$ cat src/rtl/addsub_shared_scheduler.sv
// addsub_shared_scheduler
// Shares one no-carry adder/subtractor (+/-A +/-B mod 2^WORD_WIDTH) among
// REQUESTERS clients through a round-robin arbiter and a 2-stage pipeline
// (S1 = operands, S2 = sum). Each result carries its requester index.
//
// Ports:
//   clock, reset_n                      clock, async active-low reset
//   req_valid/req_ready   [REQUESTERS]  per-client handshake (ready is combinational)
//   req_A/req_B           [R*W]         client i operands at [i*W +: W]
//   req_A_negative/_B_negative [R]      negate flags
//   result, result_id, result_valid     registered result, tag and valid
//   result_ready                        downstream accept
//   result_overflow                     only when ADDSUB_SCHED_OVERFLOW_EN is defined
//
// Optional feature macro: ADDSUB_SCHED_OVERFLOW_EN (signed overflow flag).
module addsub_shared_scheduler #(
  parameter int unsigned WORD_WIDTH = 36,
  parameter int unsigned REQUESTERS = 4,
  parameter int unsigned ID_WIDTH   = 2
) (
  input  logic                             clock,
  input  logic                             reset_n,
  input  logic [REQUESTERS-1:0]            req_valid,
  output logic [REQUESTERS-1:0]            req_ready,
  input  logic [REQUESTERS*WORD_WIDTH-1:0] req_A,
  input  logic [REQUESTERS-1:0]            req_A_negative,
  input  logic [REQUESTERS*WORD_WIDTH-1:0] req_B,
  input  logic [REQUESTERS-1:0]            req_B_negative,
  output logic [WORD_WIDTH-1:0]            result,
  output logic [ID_WIDTH-1:0]              result_id,
  output logic                             result_valid,
  input  logic                             result_ready
`ifdef ADDSUB_SCHED_OVERFLOW_EN
  ,
  output logic                             result_overflow
`endif
);

  localparam int unsigned W = WORD_WIDTH;

  logic [ID_WIDTH-1:0]   rr_ptr;
  logic [REQUESTERS-1:0] masked;
  logic [REQUESTERS-1:0] pick;
  logic [REQUESTERS-1:0] grant;
  logic [ID_WIDTH-1:0]   grant_id;
  logic                  found;
  logic [W-1:0]          sel_a;
  logic [W-1:0]          sel_b;
  logic                  sel_an;
  logic                  sel_bn;

  logic                  s1_valid;
  logic [W-1:0]          s1_a;
  logic [W-1:0]          s1_b;
  logic                  s1_an;
  logic                  s1_bn;
  logic [ID_WIDTH-1:0]   s1_id;

  logic                  adv1;
  logic                  adv2;
  logic                  transfer;
  logic [W-1:0]          sum;

  // Round-robin pick: prefer requesters at or above rr_ptr, else wrap to the lowest.
  always_comb begin
    masked   = req_valid;
    pick     = '0;
    grant    = '0;
    grant_id = '0;
    found    = 1'b0;
    sel_a    = '0;
    sel_b    = '0;
    sel_an   = 1'b0;
    sel_bn   = 1'b0;
    for (int unsigned j = 0; j < REQUESTERS; j++) begin
      if (j < 32'(rr_ptr)) masked[j] = 1'b0;
    end
    pick = (masked != '0) ? masked : req_valid;
    for (int unsigned j = 0; j < REQUESTERS; j++) begin
      if (!found && pick[j]) begin
        found    = 1'b1;
        grant[j] = 1'b1;
        grant_id = ID_WIDTH'(j);
        sel_a    = req_A[j*W +: W];
        sel_b    = req_B[j*W +: W];
        sel_an   = req_A_negative[j];
        sel_bn   = req_B_negative[j];
      end
    end
  end

  // Pipeline enables; ready is forced low while reset is asserted.
  assign adv2      = !result_valid || result_ready;
  assign adv1      = !s1_valid || adv2;
  assign req_ready = reset_n ? (grant & {REQUESTERS{adv1}}) : '0;
  assign transfer  = |req_ready;

  // Conditional negation folded into the add as invert-plus-one.
  assign sum = (s1_a ^ {W{s1_an}}) + (s1_b ^ {W{s1_bn}}) + W'(s1_an) + W'(s1_bn);

`ifdef ADDSUB_SCHED_OVERFLOW_EN
  logic [W+1:0] a_ext;
  logic [W+1:0] b_ext;
  logic [W+1:0] exact;
  logic         ovf;

  // Exact signed sum in W+2 bits; overflow when the top three bits disagree.
  always_comb begin
    a_ext = {{2{s1_a[W-1]}}, s1_a};
    b_ext = {{2{s1_b[W-1]}}, s1_b};
    if (s1_an) a_ext = -a_ext;
    if (s1_bn) b_ext = -b_ext;
    exact = a_ext + b_ext;
    ovf   = !((exact[W+1:W-1] == 3'b000) || (exact[W+1:W-1] == 3'b111));
  end
`endif

  // Arbiter pointer advances past the client just accepted.
  always_ff @(posedge clock or negedge reset_n) begin
    if (!reset_n) begin
      rr_ptr <= '0;
    end else if (transfer) begin
      rr_ptr <= (32'(grant_id) == REQUESTERS - 1) ? '0 : grant_id + ID_WIDTH'(1);
    end
  end

  // S1: operand capture.
  always_ff @(posedge clock or negedge reset_n) begin
    if (!reset_n) begin
      s1_valid <= 1'b0;
      s1_a     <= '0;
      s1_b     <= '0;
      s1_an    <= 1'b0;
      s1_bn    <= 1'b0;
      s1_id    <= '0;
    end else if (adv1) begin
      s1_valid <= transfer;
      if (transfer) begin
        s1_a  <= sel_a;
        s1_b  <= sel_b;
        s1_an <= sel_an;
        s1_bn <= sel_bn;
        s1_id <= grant_id;
      end
    end
  end

  // S2: result register, held while downstream stalls.
  always_ff @(posedge clock or negedge reset_n) begin
    if (!reset_n) begin
      result       <= '0;
      result_id    <= '0;
      result_valid <= 1'b0;
`ifdef ADDSUB_SCHED_OVERFLOW_EN
      result_overflow <= 1'b0;
`endif
    end else if (adv2) begin
      result       <= sum;
      result_id    <= s1_id;
      result_valid <= s1_valid;
`ifdef ADDSUB_SCHED_OVERFLOW_EN
      result_overflow <= ovf;
`endif
    end
  end

endmodule

$ cat config.mk
export PLATFORM = asap7
export DESIGN_NAME = addsub_shared_scheduler
export DESIGN_NICKNAME = d
export VERILOG_FILES = /design/src/rtl/addsub_shared_scheduler.sv
export SDC_FILE = /design/constraint.sdc
export NUM_CORES = 1
export LEC_CHECK = 0
export ABC_AREA = 1
export BUFFER_PORTS_ARGS = -buffer_cell BUFx2_ASAP7_75t_R
export CAP_MARGIN = 25
export CORE_MARGIN = 1
export CORE_UTILIZATION = 40
export CORNER = WC
export DETAILED_ROUTE_END_ITERATION = 16
export GPL_ROUTABILITY_DRIVEN = 0
export PLACE_DENSITY = 0.62
export SYNTH_ARGS = -nofsm -noshare
export SYNTH_HDL_FRONTEND = slang
export SYNTH_SLANG_ARGS = --single-unit
$ cat constraint.sdc
# times in ps, capacitances in fF
create_clock -name clock -period 1010 [get_ports clock]
set_clock_uncertainty 5 [all_clocks]
set_input_delay 50.5 -clock clock [delete_from_list [all_inputs] [get_ports clock]]
set_output_delay 50.5 -clock clock [all_outputs]
set_load 10 [all_outputs]
==> impl_results.md, run 1 <==
- Status: finished, final reports clean
- Hold Path Class: in2reg
- 1st-iter DRT viols: 213
- Count leader, synth: INVx1
- M3 routed wirelength: 2140 um
- Slew HR: 0.197
- Top cells by area, synth: DFFASRHQNx1, XOR2x2, AOI22x1, NOR2x1, AOI21x1
- Fillers: 2308
- Setup tns final: 0 ps
- Yosys top cell area share: 0.256
- Setup Crit Path Kind: reg2reg
- Cells after Synth: 1328
- Clock root buffer: BUFx4
- CTS max path bufs: 2
- Total GRT Usage: 0.107
- Avg WL per Cell: 2.00 um
- DR WL M4: 401 um
- Overall routed net length: 4640 um
- Area leader, netlist: DFFASRHQNx1
- Min Tclk post-route: 797 ps
- DRC violations left: 0
- Async SR Flop Fraction: 1.00
- H-tree levels: 4
- Area grow syn2layout: 36.9%
- First-pass GRT wire length: 7300 um
- Clk Latency, worst-skew pair: 127 ps
- CTS tree: done
- Reg clk slew, reported paths: 24 ps
- Core box area: 433 um2
- Tcrit/Tclk final: 0.789
- DRT Pass-1 Iters: 3
- Via count: 15.0k
- Avg Cell Area, Syn: 0.132 um2
- WP data required: 1098 ps
- Chip width: 22.9 um
- DRT M2 WL: 1880 um
- Port-buffer cells: 345
- Largest net degree at the start of global routing: 68
- CTS Sinks: 118
- RSZ-0062 raised after global routing: no
- DRT antenna net count: 0
- Max-cap violations: 0
- Fin nets: 2461
- Synth Flop Type: DFFASRHQNx1
- Fraction of layout cells with a size suffix above 1: 0.486
- Register area share after synthesis: 0.256
- Via density: 6.45
- Crit path launch type: register
- Syn Std Cell Area: 175 um2
- Die Y: 22.9 um
- Data arrival time at the worst-slack endpoint: 885 ps
- Die footprint: 525 um2
- Antenna cell count: 0
- # setup viols final: 0
- Fmax: 1.25 GHz
- CP endpoint kind: register
- Slowest stage delay, CP: 111 ps
- Slowest stage cell, crit path: DFFASRHQNx1
- Critical path peak fanout: 54
- Initial core utilization: 0.404
- Top cells by count, synth: INVx1, NOR2x1, AOI22x1, XOR2x2, DFFASRHQNx1
- DP HPWL: 3660 um
- Ys Warns: 1
- Pins Over Slew Limit: 0
- Synth Register Bits: 118
- Hold violation total from the final report: 0
- Cell variety after synth: 36
- Worst slew pin tran: 257 ps
- Grt ovf: 0
- Crit-path cells: OR2x2 > AO21x1 > NOR3x1 > AO21x2 > NOR2x1 > NAND2x1 > AND3x1 > BUFx5 > AOI22x1 > BUFx2 > AOI22x1 > BUFx2
- Postcts setup bufs: 0
- I/O Pins: 346
- Num CTS Buffers: 17
- Vias in the first global route: 14.6k
- Rows: 77
layout by cell type (no fill, tap or decap), types with 62 or more instances in the layout:
cell type	count
TIEHIx1	118
AOI22x1	136
OAI21x1	83
NAND2x1	116
DFFASRHQNx1	118
NOR2x1	159
AO22x1	62
AOI21x1	90
XOR2x2	125
BUFx2	755
AND2x2	69
INVx1	159
registers in the layout, indices dropped and copies added, names as in the netlist:
register and cells:
s1_bn 1, s1_id 2, s1_valid 1, s1_b 36, rr_ptr 2, s1_an 1, s1_a 36, result 36
result_valid 1, result_id 2
critical path, delay by kind of cell, from the launching register on:
| kind | cells | cell delay (ps) |
|---|---|---|
| AOI/OAI and AO/OA | 4 | 190 |
| buffers and inverters | 3 | 167 |
| DFF | 1 | 111 |
| and+or+nand+nor | 5 | 229 |
layer usage:
layer	up-vias	share of wire	global-route usage
M3	799	0.46	0.205
M7	-	0	0
M5	0	0.047	0.0348
M2	8025	0.40	0.251
M6	0	0	0
M1	5952	-	-
M4	205	0.086	0.0359
area by class of cell:
type                    count  area [um2]  area share
clock buffers              23        4.30      0.0180
multi-input cells         976         117       0.487
well taps                 154        4.49      0.0188
clock inverters             9       0.977     0.00408
tie cells                 118        5.16      0.0216
inverters                 165        7.36      0.0308
flip-flops and latches    118        44.7       0.187
repair buffers            761        55.9       0.233
logic make-up (layout without fill, tap and decap cells):
logic type / count (synthesis) / after routing / share of synthesized area
adder cells (fa/ha/maj): 6 / 6 / 0.00492
other: 1 / 118 / 0.000250
XOR/XNOR: 164 / 164 / 0.152
flip-flops: 118 / 118 / 0.256
AND/OR/NAND/NOR: 380 / 380 / 0.196
buffers and inverters: 233 / 958 / 0.0776
AO/OA/AOI/OAI: 426 / 426 / 0.314
metrics by stage:
step	utilization	hold WS [ps]	cells	setup slack [ps]	area (um2)
3_3_place_gp	0.473	62.4	1893	288	205
3_5_place_dp	0.473	63.1	1893	276	205
6_report	0.552	6.20	2324	213	239
5_1_grt	0.552	0.0285	2324	192	239
4_1_cts	0.550	-5.36	2311	232	238
2_1_floorplan	-	17.3	1445	351	180
path summary, 6_finish.rpt:
kind	start	end	slack [ps]	depth (start not counted)
worst max register to register	rr_ptr[1]$_DFFE_PN0P_	s1_a[17]$_DFFE_PN0P_	213	12
worst min-delay path	req_B_negative[3]	s1_bn$_DFFE_PN0P_	6	5
worst max-delay path	rr_ptr[1]$_DFFE_PN0P_	s1_a[17]$_DFFE_PN0P_	213	12
worst min register to register	result[24]$_DFFE_PN0P_	result[24]$_DFFE_PN0P_	77	1
max in group asynchronous	reset_n	result[33]$_DFFE_PN0P_	916	3
min in group asynchronous	reset_n	s1_b[7]$_DFFE_PN0P_	10	3
timing repair:
item / in CTS / in global routing
setup endpoints to repair: 0 / 0
gates resized for setup: 0 / 0
hold buffers: 386 / 13
endpoints found under the hold margin: 104 / 13
Power of run 1 is left out: the tool's default activity adds up to more than one toggle a clock period on the data nets, which glitch-free logic cannot reach.
==> run 2: changes to the inputs <==
==> constraint.sdc (replaced) <==
# times in ps, capacitances in fF
create_clock -name clock -period 763 [get_ports clock]
set_clock_uncertainty 5 [all_clocks]
set_input_delay 38.15 -clock clock [delete_from_list [all_inputs] [get_ports clock]]
set_output_delay 38.15 -clock clock [all_outputs]
set_load 10 [all_outputs]
==> run 2 against run 1 <==
Against the previous run: sequential share of layout area shrank 0.52 points; critical path type is now reg2out; critical endpoint is now req_ready[3]; hold slack gained 3.4 ps; cell count is 3.7% higher; largest cell class unchanged; clock-buffer cell count is 3 lower; non-clock buffer count grew 86.
==> impl_results.md, run 2 (synthesis results as in run 1) <==
- Status: finished, final reports clean
- CTS max path bufs: 2 (unchanged)
- Clk Latency, worst-skew pair: 127 ps (about the same)
- Avg WL per Cell: 1.98 um (-0.89%)
- Vias in the first global route: 14.7k (+0.58%)
- Setup tns final: 0 ps (unchanged)
- Largest regs: result x36, s1_a x36, s1_b x36
- Pins Over Slew Limit: 0 (unchanged)
- Slowest stage cell, crit path: DFFASRHQNx1
- Hold violation total from the final report: 0 (unchanged)
- Max-cap violations: 0 (unchanged)
- Fin nets: 2547 (+3.5%)
- Antenna cell count: 0 (unchanged)
- Setup Crit Path Kind: reg2out
- Chip width: 22.9 um (unchanged)
- Initial core utilization: 0.404 (unchanged)
- Overall routed net length: 4770 um (+2.8%)
- Via count: 15.5k (+3.7%)
- Reg2reg start: rr_ptr[1]$_DFFE_PN0P_
- Most common cell after layout, fill and taps aside: BUFx2
- Critical path peak fanout: 15 (-72%)
- Data arrival time at the worst-slack endpoint: 686 ps (-199 ps)
- Largest net degree at the start of global routing: 76 (+12%)
- Die Y: 22.9 um (unchanged)
- Die footprint: 525 um2 (unchanged)
- Inst Count DP: 1906 (+0.69%)
- Hold Path Class: in2reg
- # setup viols final: 0 (unchanged)
- 1st-iter DRT viols: 169 (-21%)
- Most frequent cells in the layout: BUFx2, INVx1, NOR2x1
- Most frequent CP cell: AO21x1
- Reg clk slew, reported paths: 23 ps (about the same)
- Rows: 77 (unchanged)
- CP top delay family: simple AND/OR/NAND/NOR gates
- DP HPWL: 3700 um (+1.0%)
- Fmax: 1.37 GHz
- CP endpoint kind: output pin
- Via density: 6.45 (about the same)
- Worst slew pin tran: 256 ps (-0.508 ps)
- RSZ-0062 raised after global routing: no
- Bufs and invs on worst path: 2 (-1)
- Clock root buffer: BUFx4
- CTS tree: done
- Total GRT Usage: 0.109 (+0.00149)
- Crit path launch type: register
- WP data required: 720 ps (-378 ps)
- First-pass GRT wire length: 7400 um (+1.4%)
- DRT antenna net count: 0 (unchanged)
- DRC violations left: 0 (unchanged)
- I/O Pins: 346 (unchanged)
- Tcrit/Tclk final: 0.956
- Worst setup path startpoint: rr_ptr[1]$_DFFE_PN0P_
- Core box area: 433 um2 (unchanged)
- Grt ovf: 0 (unchanged)
- CTS Sinks: 118 (unchanged)
- Slowest stage delay, CP: 108 ps (-3 ps)
- HP Start: req_A_negative[1]
- DRT Pass-1 Iters: 3 (unchanged)
- Port-buffer cells: 345 (unchanged)
- Min Tclk post-route: 729 ps
- Slew HR: 0.199 (+0.00159)
- H-tree levels: 4 (unchanged)
- Crit-path cells: OR2x2 > AO21x1 > NOR3x1 > AO21x1 > NOR2x1 > NAND2x1 > AND3x2 > BUFx6f > AND2x2 > BUFx2
- Finished Layout Cells: 2410 (+3.7%)
- Fraction of layout cells with a size suffix above 1: 0.506 (+0.0200)
- Num CTS Buffers: 17 (unchanged)
- Area grow syn2layout: 40.8%
==> run 2: changes by cell type in the layout (fill, tap and decap cells not counted) <==
| cell | before | now |
|---|---|---|
| AND3x2 | 0 | 1 |
| BUFx2 | 755 | 828 |
| INVx4 | 7 | 3 |
| INVx5 | 0 | 6 |
| AND3x1 | 10 | 9 |
| INVx3 | 3 | 4 |
| BUFx8 | 1 | 0 |
| BUFx3 | 2 | 5 |
| BUFx6f | 3 | 7 |
| BUFx5 | 3 | 7 |
==> run 2: per-stage QoR <==
stage | area, um2 | utilization | setup slack (ps) | hold slack (ps)
CTS | 240 | 0.554 | 11.8 | -17.4
finish | 246 | 0.568 | 33.8 | 9.62
global placement | 206 | 0.476 | 73.0 | 49.2
global route | 246 | 0.568 | 2.42 | 0.0589
detailed placement | 206 | 0.476 | 64.2 | 49.3
floorplan | 180 | - | 104 | 4.90
==> run 2: path summary, 6_finish.rpt <==
path,end,slack (ps),cells after the start
min in group asynchronous,s1_b[7]$_DFFE_PN0P_,13,4
max,req_ready[3],34,10
max reg2reg,s1_a[28]$_DFFE_PN0P_,63,12
min,s1_an$_DFFE_PN0P_,10,5
min reg2reg,result[2]$_DFFE_PN0P_,79,1
max in group asynchronous,s1_valid$_DFFE_PN0P_,659,4
==> run 2: timing repair <==
| action | CTS | global route |
|---|---|---|
| resized for setup | 2 | 1 |
| pin swaps | 0 | 0 |
| endpoints found under the hold margin | 95 | 41 |
| setup buffers | 0 | 2 |
| endpoints found under the setup margin | 1 | 1 |
| hold buffers | 389 | 81 |
==> run 2: cell type report <==
cell class                 count  area, um2
sequential                   118       44.7
clock buffer                  20       3.98
clock inverter                12       1.31
multi-input combinational    976        117
inverter                     165       7.36
timing repair buffer         847       62.6
tap                          154       4.49
tie                          118       5.16
fill                        2295        187
==> run 2: worst min-delay path: stages <==
cell and delay, ps:
BUFx2 22, AO22x1 39, NOR2x1 22, AOI22x1 16, BUFx2 28
==> run 2: metal layers <==
metal	routed length (um)	vias to the layer above	GRT usage	share of wire
M1	-	6124	-	-
M2	1850	8291	0.252	0.39
M3	2210	890	0.206	0.46
M4	481	229	0.0410	0.10
M5	227	2	0.0370	0.048
M6	0	0	0	0
M7	0	-	0	0
Power of run 2 is left out for the same reason.
==> run 3: changes to the inputs <==
--- a/config.mk
+++ b/config.mk
@@ -14,6 +14,7 @@
 export DETAILED_ROUTE_END_ITERATION = 16
 export GPL_ROUTABILITY_DRIVEN = 0
 export PLACE_DENSITY = 0.62
+export RECOVER_POWER = 100
 export SYNTH_ARGS = -nofsm -noshare
 export SYNTH_HDL_FRONTEND = slang
 export SYNTH_SLANG_ARGS = --single-unit
==> run 3 against run 2 <==
Against the previous run: the flow now finishes with violations (max-slew violations); setup slack lost 7.8 ps; clock-buffer cell count is the same; maximum frequency shrank 1.1%; non-clock buffer count is the same; hold slack is essentially flat; first-iteration DRC count shrank 7.1%; cell count is the same; critical path type is now reg2reg; sequential cell count is the same; sequential share of layout area is essentially flat; critical path depth grew 3.
==> impl_results.md, run 3 (synthesis results as in run 1) <==
- Setup tns final: 0 ps (unchanged)
- 1st-iter DRT viols: 157 (-7.1%)
- Rows: 77 (unchanged)
- WP data required: 852 ps (+132 ps)
- Die footprint: 525 um2 (unchanged)
- Tcrit/Tclk final: 0.966 (+0.0103)
- DRT Pass-1 Iters: 3 (unchanged)
- Largest regs: result x36, s1_a x36, s1_b x36
- Critical path peak fanout: 38 (+23)
- Clock root buffer: BUFx4
- Chip width: 22.9 um (unchanged)
- Pins Over Slew Limit: 112 (+112)
- Largest net degree at the start of global routing: 76 (unchanged)
- Num CTS Buffers: 17 (unchanged)
- Status: complete, but fails checks
- Grt ovf: 0 (unchanged)
- Fraction of layout cells with a size suffix above 1: 0.505 (-0.00133)
- Port-buffer cells: 345 (unchanged)
- CTS Sinks: 118 (unchanged)
- CTS tree: done
- Vias in the first global route: 14.7k (unchanged)
- CTS max path bufs: 2 (unchanged)
- M3 routed wirelength: 2230 um (+0.77%)
- Antenna cell count: 0 (unchanged)
- H-tree levels: 4 (unchanged)
- # setup viols final: 0 (unchanged)
- Area grow syn2layout: 40.6%
- Min Tclk post-route: 737 ps (+7.83 ps)
- Top Layer Used: M5
- Reg clk slew, reported paths: 23 ps (about the same)
- Die Y: 22.9 um (unchanged)
- DRT M2 WL: 1850 um (+0.27%)
- RSZ-0062 raised after global routing: no
- Worst slew pin tran: 421 ps (+165 ps)
- Initial core utilization: 0.404 (unchanged)
- Setup Crit Path Kind: reg2reg
- Overall routed net length: 4780 um (+0.21%)
- Most frequent cells in the layout: BUFx2, NOR2x1, INVx1
- Avg WL per Cell: 1.98 um (+0.21%)
- DP HPWL: 3700 um (unchanged)
- Slew HR: -0.316 (-0.515)
- CP endpoint kind: register
- Failing checks: max-slew violations
- Fmax: 1.36 GHz (-1.1%)
- First-pass GRT wire length: 7400 um (unchanged)
- I/O Pins: 346 (unchanged)
- Core box area: 433 um2 (unchanged)
- Via count: 15.5k (-0.26%)
- Max-cap violations: 0 (unchanged)
- Hold violation total from the final report: 0 (unchanged)
- Via density: 6.43 (-0.26%)
- Fin nets: 2547 (unchanged)
- DR WL M4: 467 um (-2.9%)
- Hold Path Class: in2reg
- Crit path launch type: register
- DRC violations left: 0 (unchanged)
- DRT antenna net count: 0 (unchanged)
- Data arrival time at the worst-slack endpoint: 826 ps (+140 ps)
- Most common cell after layout, fill and taps aside: BUFx2
- Total GRT Usage: 0.109 (unchanged)
- Clk Latency, worst-skew pair: 127 ps (about the same)
[run 3: changes by cell type in the layout (fill, tap and decap cells not counted)]
| cell | before | now |
|---|---|---|
| BUFx2 | 828 | 835 |
| BUFx5 | 7 | 3 |
| BUFx3 | 5 | 2 |
| NAND2x1 | 116 | 118 |
| NAND2x2 | 9 | 7 |
| BUFx4 | 1 | 2 |
| BUFx6f | 7 | 6 |
| NOR2x1 | 159 | 160 |
| NOR2x2 | 5 | 4 |
[run 3: final timing paths]
path	slack [ps]	end	cells after the start	from
worst min-delay path	10	s1_an$_DFFE_PN0P_	5	req_A_negative[1]
min in group asynchronous	26	s1_b[7]$_DFFE_PN0P_	4	reset_n
worst min register to register	79	result[2]$_DFFE_PN0P_	1	result[2]$_DFFE_PN0P_
worst max-delay path	26	s1_a[17]$_DFFE_PN0P_	13	rr_ptr[1]$_DFFE_PN0P_
worst max register to register	26	s1_a[17]$_DFFE_PN0P_	13	rr_ptr[1]$_DFFE_PN0P_
max in group asynchronous	552	s1_valid$_DFFE_PN0P_	4	reset_n
[run 3: cell type report]
| type | instances | area, um2 |
|---|---|---|
| clock buffers | 20 | 3.98 |
| clock inverters | 12 | 1.31 |
| fillers | 2302 | 188 |
| inverters | 165 | 7.36 |
| multi-input cells | 976 | 116 |
| flip-flops and latches | 118 | 44.7 |
| well taps | 154 | 4.49 |
| tie cells | 118 | 5.16 |
| repair buffers | 847 | 62.4 |
[run 3: layer usage]
metal  vias up  track usage
M2        8281        0.252
M7           -            0
M3         871        0.206
M1        6123            -
M5           0       0.0370
M4         220       0.0410
M6           0            0
[run 3: repair_timing]
action | in CTS | in global routing
hold buffers | 389 | 81
setup buffers | 0 | 2
endpoints found under the setup margin | 1 | 1
gates resized for setup | 2 | 1
hold endpoints to repair | 95 | 41
[run 3: critical path: stages (launching register included)]
cell         delay, ps
DFFASRHQNx1        108
OR2x2               47
AO21x1              37
NOR3x1              25
AO21x1              47
NOR2x1              32
NAND2x1             37
AND3x2              68
BUFx4               98
AOI22x1             42
BUFx2               43
AOI22x1             21
BUFx2               33
BUFx2               24
[run 3: metrics by stage]
stage / utilization / setup WS (ps) / cell area (um2) / hold WS, ps / std cells
4_1_cts: 0.554 / 11.8 / 240 / -17.4 / 2327
6_report: 0.567 / 25.9 / 246 / 9.66 / 2410
3_5_place_dp: 0.476 / 64.2 / 206 / 49.3 / 1906
2_1_floorplan: - / 104 / 180 / 4.90 / 1445
5_1_grt: 0.567 / 2.43 / 246 / 0.0589 / 2410
3_3_place_gp: 0.476 / 73.0 / 206 / 49.2 / 1906
Power of run 3 is left out for the same reason.
